## src/rtl/uart_tx_sched.sv

```systemverilog
// Two-channel frame scheduler for a shared UART transmitter: round-robin grant,
// per-frame tick timeout, and an idle gap of baud ticks between frames.
module uart_tx_sched #(
    parameter int GAP_TICKS     = 2,
    parameter int TIMEOUT_TICKS = 16
) (
    input  logic       clock,
    input  logic       rst,
    input  logic       baud_tick,
    input  logic       req0,
    input  logic       req1,
    input  logic [7:0] data0,
    input  logic [7:0] data1,
    input  logic [3:0] cfg0,
    input  logic [3:0] cfg1,
    output logic       ack0,
    output logic       ack1,
    output logic       done0,
    output logic       done1,
    output logic       send,
    output logic [7:0] tx_data,
    output logic       stop_bits,
    output logic       data_length,
    output logic [1:0] parity_type,
    input  logic       tx_active,
    input  logic       tx_done,
    output logic       busy,
    output logic       owner,
    output logic       timeout_err,
    output logic [1:0] state_o
);

    // Handshake: reqN is a level held until ackN; ackN is a one-cycle pulse on the
    // cycle after the grant edge, and the captured data/cfg stays frozen until IDLE.
    typedef enum logic [1:0] {
        IDLE = 2'd0,
        SEND = 2'd1,
        WAIT = 2'd2,
        GAP  = 2'd3
    } state_t;

    localparam int GW = (GAP_TICKS > 0) ? $clog2(GAP_TICKS + 1) : 1;
    localparam int TW = $clog2(TIMEOUT_TICKS + 1);
    localparam logic [GW-1:0] GAP_LOAD = GW'(GAP_TICKS);
    localparam logic [TW-1:0] TO_LAST  = TW'(TIMEOUT_TICKS - 1);

    state_t        state_q, state_d;
    logic [7:0]    data_q, data_d;
    logic [3:0]    cfg_q, cfg_d;
    logic          owner_q, owner_d;
    logic          last_q, last_d;
    logic          ack0_q, ack0_d, ack1_q, ack1_d;
    logic          done0_q, done0_d, done1_q, done1_d;
    logic          terr_q, terr_d;
    logic [GW-1:0] gap_q, gap_d;
    logic [TW-1:0] tick_q, tick_d;

    logic       grant_ch;
    logic [7:0] sel_data;
    logic [3:0] sel_cfg;

    // With both requesting, the channel that did not go last wins.
    assign grant_ch = (req0 && req1) ? ~last_q : req1;
    assign sel_data = grant_ch ? data1 : data0;
    assign sel_cfg  = grant_ch ? cfg1 : cfg0;

    always_ff @(posedge clock or posedge rst) begin
        if (rst) begin
            state_q <= IDLE;
            data_q  <= '0;
            cfg_q   <= '0;
            owner_q <= 1'b0;
            last_q  <= 1'b1;
            ack0_q  <= 1'b0;
            ack1_q  <= 1'b0;
            done0_q <= 1'b0;
            done1_q <= 1'b0;
            terr_q  <= 1'b0;
            gap_q   <= '0;
            tick_q  <= '0;
        end else begin
            state_q <= state_d;
            data_q  <= data_d;
            cfg_q   <= cfg_d;
            owner_q <= owner_d;
            last_q  <= last_d;
            ack0_q  <= ack0_d;
            ack1_q  <= ack1_d;
            done0_q <= done0_d;
            done1_q <= done1_d;
            terr_q  <= terr_d;
            gap_q   <= gap_d;
            tick_q  <= tick_d;
        end
    end

    always_comb begin
        state_d = state_q;
        data_d  = data_q;
        cfg_d   = cfg_q;
        owner_d = owner_q;
        last_d  = last_q;
        ack0_d  = 1'b0;
        ack1_d  = 1'b0;
        done0_d = 1'b0;
        done1_d = 1'b0;
        terr_d  = terr_q;
        gap_d   = gap_q;
        tick_d  = tick_q;
        case (state_q)
            IDLE: begin
                if (req0 || req1) begin
                    owner_d = grant_ch;
                    last_d  = grant_ch;
                    data_d  = sel_data;
                    if (!sel_cfg[2]) data_d[7] = 1'b0;
                    cfg_d   = sel_cfg;
                    ack0_d  = ~grant_ch;
                    ack1_d  = grant_ch;
                    tick_d  = '0;
                    state_d = SEND;
                end
            end
            SEND, WAIT: begin
                // A completion in the same cycle as the final tick still counts as done.
                if (tx_done) begin
                    done0_d = ~owner_q;
                    done1_d = owner_q;
                    gap_d   = GAP_LOAD;
                    state_d = GAP;
                end else if (baud_tick && tick_q == TO_LAST) begin
                    terr_d  = 1'b1;
                    gap_d   = GAP_LOAD;
                    state_d = GAP;
                end else begin
                    if (baud_tick) tick_d = tick_q + 1'b1;
                    if (state_q == SEND && tx_active) state_d = WAIT;
                end
            end
            GAP: begin
                if (gap_q == '0) state_d = IDLE;
                else if (baud_tick) gap_d = gap_q - 1'b1;
            end
            default: state_d = IDLE;
        endcase
    end

    assign ack0        = ack0_q;
    assign ack1        = ack1_q;
    assign done0       = done0_q;
    assign done1       = done1_q;
    assign send        = (state_q == SEND) || (state_q == WAIT);
    assign tx_data     = data_q;
    assign stop_bits   = cfg_q[3];
    assign data_length = cfg_q[2];
    assign parity_type = cfg_q[1:0];
    assign busy        = (state_q != IDLE);
    assign owner       = owner_q;
    assign timeout_err = terr_q;
    assign state_o     = state_q;

endmodule

```

## config.mk

```make
export PLATFORM = asap7
export DESIGN_NAME = uart_tx_sched
export DESIGN_NICKNAME = d
export VERILOG_FILES = /design/src/rtl/uart_tx_sched.sv
export SDC_FILE = /design/constraint.sdc
export NUM_CORES = 1
export LEC_CHECK = 0
export ABC_AREA = 1
export BUFFER_PORTS_ARGS = -buffer_cell BUFx2_ASAP7_75t_R
export CAP_MARGIN = 20
export CORE_MARGIN = 1
export CORE_UTILIZATION = 53
export CORNER = WC
export CTS_CLUSTER_DIAMETER = 8
export DETAILED_ROUTE_END_ITERATION = 8
export PLACE_DENSITY = 0.82
export SLEW_MARGIN = 20
export SYNTH_ARGS = -nofsm -noshare
export SYNTH_HDL_FRONTEND = slang
export SYNTH_SLANG_ARGS = --single-unit
```

## constraint.sdc

```tcl
# times in ps, capacitances in fF
create_clock -name clock -period 751 [get_ports clock]
set_input_delay 225.3 -clock clock [delete_from_list [all_inputs] [get_ports clock]]
set_output_delay 225.3 -clock clock [all_outputs]
set_load 2 [all_outputs]
```

==> summary.txt, run 1 <==
Placed design
  – Port bufs: 52
  – Placed cell count: 274
  – DPL Wire Length: 320 µm
  – GPL Wtd Cong: 0.531

Clocking
  – H-tree levels: 1
  – Clock buffer depth: 2
  – Clock Sinks: 28
  – Resized cells post-CTS: 0
  – Worst skew pair latency: 75 ps
  – Hold buffer count at CTS: 0
  – CTS tree: built
  – Root Driver: BUFx2
  – Clock transition at path regs: 67 ps
  – CTS buffer count: 3
  – Post-CTS setup buffers: 0

Final layout
  – Final std cells w/o fill: 277
  – Area Overhead vs Synth: 28.9%
  – Multi-input logic area: 9.36 µm²
  – Share of cells above drive strength 1: 29.4%
  – Final #Nets: 264
  – Filler cells: 242
  – N_diodes: 0
  – Register area: 10.6 µm²

Power
  – Flop pwr share: 35.6%
  – P_sw: 0.0000746 W
  – Switch share: 43.2%
  – Int Power: 0.0000977 W
  – Comb pwr share: 57.0%
  – Peak supply drop: 1990 µV
  – Clock Power Share: 7.4%
  – Leakage power: 237 nW
  – Cell Pwr Density: 6140 nW/µm²
  – Power after layout: 0.000172 W

Timing
  – Setup Viol. Count Final: 0
  – Max Freq: 1590 MHz
  – Worst Skew: 7.08 ps
  – Slew @ Worst Pin: 184 ps
  – Final hold vios: 0
  – Worst slew margin: 42.6%
  – Min Hold Slack: 80.9 ps
  – Final Slew Violations: 0
  – Final TNS setup: 0 ps
  – RSZ-0062 raised after global routing: no
  – Final period util: 83.5%
  – Tmin final: 627 ps

Global routing
  – Overflow left after global routing: 0
  – First-pass GRT wire length: 657 µm
  – Vias in the first global route: 1621
  – M4 usage: 2.82%
  – GR M2 Demand/Resource: 14.0%
  – M3 GRT Util: 15.5%
  – Largest net degree at the start of global routing: 29
  – GRT Total Usage: 7.37%
  – Busiest grt layer: M3

Routing
  – # DRC: 0
  – Post-detailed-route count of antenna-violating nets: 0
  – Detailed-routing wirelength on M2: 129 µm
  – Wire length on M4: 38 µm
  – Post-Route WL: 394 µm
  – Initial drt markers: 20
  – DR WL M3: 190 µm
  – TritonRoute pass-1 iters: 2
  – Routed vias/inst: 5.68
  – Routed vias: 1573
  – Post-DR wirelength/cell: 1.42 µm

Logic synthesis
  – Mapped Cells: 152
  – Post-synth top area share: 48.7%
  – Synth Register Bits: 28
  – Synth area leader: DFFASRHQNx1
  – Synth top cells by count: INVx1 (33), DFFASRHQNx1 (28), AO21x1 (15)
  – Register area share after synthesis: 48.7%
  – Top FF cell, synth: DFFASRHQNx1
  – Syn. warnings: 1
  – Mean Syn Cell Area: 0.143 µm²
  – Most frequent cell after synthesis: INVx1
  – Netlist cell types: 24
  – Asr flop ratio synth: 100%
  – Top cells by area, synth: DFFASRHQNx1 (49%), INVx1 (6.6%), AO21x1 (6.0%), NOR2x1 (5.2%), AO22x1 (4.8%)
  – Synth Cell Area: 21.8 µm²

Critical path
  – CP arrival: 402 ps
  – CP Cell Sequence: NAND2x2 > INVx3 > NOR2x2 > BUFx2
  – Setup CP Type: flip-flop to output port
  – Crit-path max FO: 15
  – Crit end category: output port
  – Crit path max-delay cell type: DFFASRHQNx1
  – Startpoint Class: flip-flop
  – Slowest cell delay on critical path: 135 ps
  – Required time of the critical path: 526 ps

Die
  – Total I/O pin count: 53
  – Core region area: 39.6 µm²
  – DIE AREA: 70.7 µm²
  – Effective utilization at floorplan: 55.0%
  – Horiz. Die Dim: 8.41 µm
  – Site row count: 23
  – Die H: 8.41 µm

Min path
  – Worst hold path type: flip-flop to flip-flop

Outcome
  – Status: complete, no violations

Run
  – Max-cap violations: 0
==> metrics by stage <==
step / setup slack, ps / util (%) / area (µm²)
global route: 109 / 71.0 / 28.1
floorplan: 251 / - / 23.0
CTS: 123 / 71.0 / 28.1
finish: 124 / 71.0 / 28.1
detailed placement: 223 / 70.4 / 27.9
global placement: 228 / 70.4 / 27.9
==> worst max-delay path, delay by kind of cell (launching register included) <==
family	cells	cell delay, ps
and+or+nand+nor	2	110
buffers and inverters	2	81
DFF	1	135
==> power by group through the flow <==
stage	sequential, W	combinational [W]	clock (W)
3_5_place_dp	0.0000626	0.0000987	0
3_3_place_gp	0.0000623	0.0000978	0
4_1_cts	0.0000616	0.0000990	0.0000130
6_report	0.0000615	0.0000983	0.0000127
5_1_grt	0.0000626	0.000103	0.0000138
2_1_floorplan	0.0000615	0.0000781	0
==> worst paths after layout <==
| check | start | end | slack [ps] | depth (start not counted) |
|---|---|---|---|---|
| min in group asynchronous | rst | tick_q[1]$_DFFE_PP0P_ | 181 | 2 |
| min reg2reg | tx_data[7]$_DFFE_PP0P_ | tx_data[7]$_DFFE_PP0P_ | 81 | 1 |
| max | state_o[1]$_DFFE_PP0P_ | send | 124 | 4 |
| max reg2reg | state_o[1]$_DFFE_PP0P_ | tick_q[3]$_DFFE_PP0P_ | 289 | 7 |
| max in group asynchronous | rst | last_q$_DFFE_PP1P_ | 477 | 2 |
| min | tx_data[7]$_DFFE_PP0P_ | tx_data[7]$_DFFE_PP0P_ | 81 | 1 |
==> per-layer routing <==
layer | part of all wire [%] | vias up
M7 | 0 | -
M6 | 0 | 0
M5 | 9.1 | 0
M4 | 9.6 | 37
M3 | 48 | 95
M2 | 33 | 823
M1 | - | 618
==> final cells by class <==
cell class              count  share of cell area, %
flip-flops and latches     28                   37.8
tie cells                  28                   4.36
repair buffers             52                   13.5
inverters                  34                   5.45
well taps                  46                   4.78
clock buffers               3                  0.779
multi-input cells          86                   33.3
==> sequential cells by signal, summed over array words and instances (netlist names), 2 cells and up <==
| register | cells |
|---|---|
| tx_data | 8 |
| cfg_q | 4 |
| tick_q | 5 |
| gap_q | 2 |
| state_o | 2 |
==> cell usage in the layout (no fill, tap or decap) <==
cell	count
DFFASRHQNx1	28
BUFx2	55
OAI22x1	1
AOI22x1	2
NAND3x1	2
OA21x2	1
AO21x1	15
OAI21x1	9
NOR2x2	3
INVx3	1
INVx2	1
NOR2x1	13
AND2x4	1
XOR2x2	1
AND3x1	3
AO22x1	8
AOI21x1	8
AOI211x1	2
NAND2x2	1
AND2x2	4
INVx1	32
AO221x1	2
NAND2x1	10
TIEHIx1	28
==> kinds of logic after synthesis <==
logic type	share of synthesized area (%)
simple gates	16.9
other cells	0.201
xor+xnor	0.736
compound gates	25.4
buf+inv	8.10
flops	48.7
(Power assumes the default switching activity.)
==> inputs of run 2 (changes only) <==
ABC_AREA = 0   (was 1)
CORE_UTILIZATION = 51   (was 53)
PLACE_DENSITY = 0.81   (was 0.82)
clock period = 620 ps   (was 751 ps; I/O delays follow)
==> run 2 against run 1 <==
Against the previous run:
- sequential power up 24%
- die area decreased by 1.8%
- power increased by 12%
- clock skew rose by 1.9 ps
- critical path type unchanged
- critical endpoint unchanged
- largest cell class unchanged
==> summary.txt, run 2 <==
Global routing
  – Largest net degree at the start of global routing: 17
  – Vias in the first global route: 1537
  – GRT Total Usage: 7.48%
  – First-pass GRT wire length: 654 µm
  – Overflow left after global routing: 0

Critical path
  – Crit-path max FO: 8
  – Reg2reg setup slack: 207 ps
  – Startpoint Class: flip-flop
  – RR Startpoint: state_o[1]$_DFFE_PP0P_
  – Cell depth of the worst flop-to-flop path: 5
  – Required time of the critical path: 434 ps
  – FF-to-FF End: tick_q[4]$_DFFE_PP0P_
  – Setup CP Type: flip-flop to output port
  – CP arrival: 348 ps
  – Crit end category: output port

Clocking
  – H-tree levels: 1
  – Clock Sinks: 28
  – Clock buffer depth: 2
  – Clock transition at path regs: 68 ps
  – Worst skew pair latency: 75 ps
  – Resized cells post-CTS: 0
  – Hold buffer count at CTS: 0
  – CTS tree: built
  – Root Driver: BUFx2
  – CTS buffer count: 3
  – Post-CTS setup buffers: 0

Routing
  – # DRC: 0
  – Post-detailed-route count of antenna-violating nets: 0
  – TritonRoute pass-1 iters: 2
  – Initial drt markers: 27
  – Routed vias: 1560
  – Post-Route WL: 402 µm
  – Post-DR wirelength/cell: 1.56 µm
  – Routed vias/inst: 6.07

Placed design
  – Placed cell count: 254
  – Port bufs: 52
  – DPL Wire Length: 329 µm
  – GPL Wtd Cong: 0.528

Timing
  – Slew @ Worst Pin: 167 ps
  – Max Freq: 1870 MHz
  – Final TNS setup: 0 ps
  – Final Slew Violations: 0
  – Worst Skew: 8.97 ps
  – Final hold vios: 0
  – Final period util: 86.1%
  – Tmin final: 534 ps
  – RSZ-0062 raised after global routing: no
  – Worst slew margin: 47.7%
  – Setup Viol. Count Final: 0

Logic synthesis
  – Synth Cell Area: 20.5 µm²
  – Synth top cells by count: INVx1 (32), DFFASRHQNx1 (28), AO21x1 (10)
  – Post-synth top area share: 51.9%
  – Top FF cell, synth: DFFASRHQNx1
  – Synth Register Bits: 28
  – Asr flop ratio synth: 100%
  – Syn. warnings: 1
  – Netlist cell types: 28
  – Mapped Cells: 135
  – Mean Syn Cell Area: 0.152 µm²
  – Top cells by area, synth: DFFASRHQNx1 (52%), AO222x2 (6.8%), INVx1 (6.8%), AO21x1 (4.3%), AO32x1 (2.8%)
  – Synth area leader: DFFASRHQNx1
  – Register area share after synthesis: 51.9%
  – Most frequent cell after synthesis: INVx1

Die
  – Total I/O pin count: 53
  – Die H: 8.34 µm
  – Site row count: 23
  – Effective utilization at floorplan: 52.6%
  – Core region area: 38.9 µm²
  – DIE AREA: 69.5 µm²
  – Horiz. Die Dim: 8.34 µm

Final layout
  – Max FFs per register: 8
  – N_diodes: 0
  – Share of cells above drive strength 1: 37.4%
  – Commonest non-fill, non-tap cells in the layout: BUFx2 (56), INVx1 (32), DFFASRHQNx1 (28), TIEHIx1 (28), AO21x1 (10)
  – Most common cell after layout, fill and taps aside: BUFx2
  – Area Overhead vs Synth: 28.6%
  – Final #Nets: 244
  – Final std cells w/o fill: 257
  – Filler cells: 204

Min path
  – Hold Path Stages: 1
  – Worst Hold End: timeout_err$_DFFE_PP0P_
  – HP Start: timeout_err$_DFFE_PP0P_
  – Worst hold path type: flip-flop to flip-flop

Power
  – Cell Pwr Density: 7350 nW/µm²
  – Leakage power: 220 nW
  – Peak supply drop: 2510 µV

Outcome
  – Status: complete, no violations

Run
  – Max-cap violations: 0
run 2: layer usage:
metal  GRT usage (%)  routed length [µm]
M2              14.8                 123
M3              14.9                 188
M4              2.36                  49
M5              5.02                  40
M6                 0                   0
M7                 0                   0
run 2: where the power goes:
part	total, W	switching [W]	internal [W]
Clock	0.0000152	0.0000113	0.00000394
Sequential	0.0000764	0.0000127	0.0000636
Combinational	0.000102	0.0000521	0.0000498
run 2: kinds of logic after synthesis:
logic type	after synthesis	share of synthesized area, %
other cells	1	0.214
flops	28	51.9
xor+xnor	1	0.855
compound gates	40	24.7
buf+inv	40	10.9
simple gates	25	11.5
run 2: critical path, cell delays in order, from the launching register on:
cell and delay, ps:
DFFASRHQNx1 145, XNOR2x1 59, INVx4 29, BUFx2 38
run 2: final cells by class:
type / instances / area, µm² / area share [%]
Tap cell: 46 / 1.34 / 5.09
Timing Repair Buffer: 53 / 3.86 / 14.7
Clock buffer: 3 / 0.219 / 0.831
Inverter: 33 / 1.49 / 5.65
Multi-Input combinational cell: 66 / 7.58 / 28.8
Tie cell: 28 / 1.22 / 4.65
Sequential cell: 28 / 10.6 / 40.3
run 2: through the flow:
stage | setup slack, ps | cell area (µm²) | hold WS (ps) | utilization [%] | total power [W]
CTS | 84.1 | 26.3 | 79.8 | 67.7 | 0.000195
floorplan | 197 | 21.7 | 78.3 | - | 0.000160
detailed placement | 160 | 26.1 | 82.1 | 67.1 | 0.000180
finish | 86.3 | 26.3 | 78.6 | 67.7 | 0.000194
global placement | 167 | 26.1 | 81.6 | 67.1 | 0.000178
global route | 72.9 | 26.3 | 81.5 | 67.7 | 0.000201
run 2: worst max-delay path by stage:
stage                            from                     to  slack [ps]  cells past startpoint
5_1_grt        state_o[0]$_DFFE_PP0P_                   send          73                      3
4_1_cts        state_o[0]$_DFFE_PP0P_                   send          84                      3
6_report       state_o[0]$_DFFE_PP0P_                   send          86                      3
2_1_floorplan                 tx_done  tick_q[1]$_DFFE_PP0P_         197                      6
3_3_place_gp                     req1  tick_q[3]$_DFFE_PP0P_         167                      5
3_5_place_dp                     req1  tick_q[1]$_DFFE_PP0P_         160                      5
==> inputs of run 3 (changes only) <==
CELL_PAD_IN_SITES_DETAIL_PLACEMENT = 1   (was unset)
CELL_PAD_IN_SITES_GLOBAL_PLACEMENT = 2   (was unset)
CORE_UTILIZATION = 33   (was 51)
PLACE_DENSITY = unset   (was 0.81)
PLACE_DENSITY_LB_ADDON = 0.1   (was unset)
RECOVER_POWER = 100   (was unset)
SKIP_LAST_GASP = 1   (was unset)
==> run 3 against run 2 <==
Against the previous run:
- the flow now finishes with violations (max-slew violations)
- clock skew rose by 1.0 ps
- highest routed layer unchanged
- power is 1.6% higher
- clock power is 14% higher
- critical endpoint unchanged
==> summary.txt, run 3 (synthesis gave the netlist of run 2 again) <==
Outcome
  – Status: complete, but fails checks
  – Failing checks: max-slew violations

Routing
  – Post-DR wirelength/cell: 1.76 µm
  – TritonRoute pass-1 iters: 3
  – Routed vias/inst: 5.86
  – Post-Route WL: 469 µm
  – Post-detailed-route count of antenna-violating nets: 0
  – # DRC: 0
  – Initial drt markers: 27
  – Routed vias: 1565

Placed design
  – GPL Wtd Cong: 0.523
  – DPL Wire Length: 366 µm
  – Port bufs: 52
  – Post-Place Worst Slack: 159 ps

Final layout
  – N_diodes: 0
  – Most common cell after layout, fill and taps aside: BUFx2
  – Final #Nets: 243
  – Area Overhead vs Synth: 30.1%
  – Max FFs per register: 8
  – Commonest non-fill, non-tap cells in the layout: BUFx2 (55), INVx1 (32), DFFASRHQNx1 (28), TIEHIx1 (28), AO21x1 (10)
  – Share of cells above drive strength 1: 37.4%
  – Post-Route Utilization: 45.0%
  – Filler cells: 412

Die
  – Horiz. Die Dim: 9.88 µm
  – DIE AREA: 97.5 µm²
  – Die H: 9.88 µm
  – Effective utilization at floorplan: 34.6%
  – Total I/O pin count: 53
  – Site row count: 28
  – Core region area: 59.2 µm²

Min path
  – Hold Path Stages: 1
  – HP Start: timeout_err$_DFFE_PP0P_
  – Worst Hold End: timeout_err$_DFFE_PP0P_
  – Worst hold path type: flip-flop to flip-flop

Clocking
  – H-tree levels: 1
  – CTS tree: built
  – CTS buffer count: 3
  – Clock transition at path regs: 77 ps
  – Worst skew pair latency: 79 ps
  – Resized cells post-CTS: 0
  – Post-CTS setup buffers: 0
  – Root Driver: BUFx2
  – Hold buffer count at CTS: 0
  – Clock buffer depth: 2
  – Clock Sinks: 28

Power
  – P_sw: 0.0000786 W
  – Peak supply drop: 1150 µV
  – Int Power: 0.000118 W
  – Cell Pwr Density: 7390 nW/µm²
  – Clock Power Share: 8.9%
  – Flop pwr share: 38.9%
  – Leakage power: 220 nW
  – Switch share: 39.9%
  – Comb pwr share: 52.2%

Critical path
  – RR Startpoint: state_o[1]$_DFFE_PP0P_
  – Reg2reg setup slack: 200 ps
  – Setup CP Type: flip-flop to output port
  – Startpoint Class: flip-flop
  – Cell depth of the worst flop-to-flop path: 5
  – Required time of the critical path: 434 ps
  – CP arrival: 358 ps
  – Crit end category: output port
  – Crit-path max FO: 8
  – FF-to-FF End: tick_q[4]$_DFFE_PP0P_

Timing
  – Final period util: 87.7%
  – Max Freq: 1840 MHz
  – Worst slew margin: -16.2%
  – Tmin final: 544 ps
  – Slew @ Worst Pin: 372 ps
  – Final Slew Violations: 29
  – Setup Viol. Count Final: 0
  – RSZ-0062 raised after global routing: no
  – Final hold vios: 0
  – Worst Skew: 9.97 ps
  – Fin worst setup slack: 76.5 ps
  – Final TNS setup: 0 ps

Global routing
  – M3 GRT Util: 11.1%
  – Overflow left after global routing: 0
  – GR M2 Demand/Resource: 13.6%
  – Vias in the first global route: 1588
  – M4 usage: 2.11%
  – Busiest grt layer: M2
  – GRT Total Usage: 6.03%
  – First-pass GRT wire length: 753 µm
  – Largest net degree at the start of global routing: 29

Run
  – Max-cap violations: 0
## run 3: layer usage
metal | share of wire [%] | routed length (µm)
M2 | 42 | 195
M5 | 5.5 | 26
M6 | 0 | 0
M7 | 0 | 0
M4 | 9.0 | 42
M3 | 43 | 204
## run 3: critical path, stage by stage (launching register included)
cell and delay (ps):
DFFASRHQNx1 143, XNOR2x1 62, INVx4 31, BUFx2 40
## run 3: worst max-delay path by stage
stage	from	end	slack, ps	depth (start not counted)
6_report	state_o[1]$_DFFE_PP0P_	send	76	3
5_1_grt	state_o[1]$_DFFE_PP0P_	send	63	3
4_1_cts	state_o[1]$_DFFE_PP0P_	send	76	3
3_5_place_dp	req1	tick_q[4]$_DFFE_PP0P_	159	5
3_3_place_gp	req1	tick_q[1]$_DFFE_PP0P_	166	5
2_1_floorplan	tx_done	tick_q[1]$_DFFE_PP0P_	197	6
## run 3: final cells by class
cell class	instances	area, µm²	share of cell area, %
sequential	28	10.6	39.9
timing repair buffer	52	3.79	14.2
multi-input combinational	66	7.58	28.5
tap	56	1.63	6.13
tie	28	1.22	4.60
clock inverter	1	0.0729	0.274
inverter	33	1.49	5.59
clock buffer	3	0.219	0.821
## run 3: metrics by stage
stage	cell area [µm²]	hold slack, ps	std cells	total power, W
2_1_floorplan	21.7	78.3	162	0.000160
3_3_place_gp	26.3	82.4	263	0.000180
3_5_place_dp	26.3	83.4	263	0.000181
4_1_cts	26.6	80.7	267	0.000198
5_1_grt	26.6	83.1	267	0.000206
6_report	26.6	80.2	267	0.000197
## run 3: power by group through the flow
| stage | registers, W | clock network [W] | logic [W] |
|---|---|---|---|
| after floorplan | 0.0000736 | 0 | 0.0000865 |
| after global routing | 0.0000780 | 0.0000190 | 0.000109 |
| after detailed placement | 0.0000779 | 0 | 0.000103 |
| final | 0.0000766 | 0.0000174 | 0.000103 |
| after CTS | 0.0000766 | 0.0000180 | 0.000104 |
| after global placement | 0.0000777 | 0 | 0.000102 |
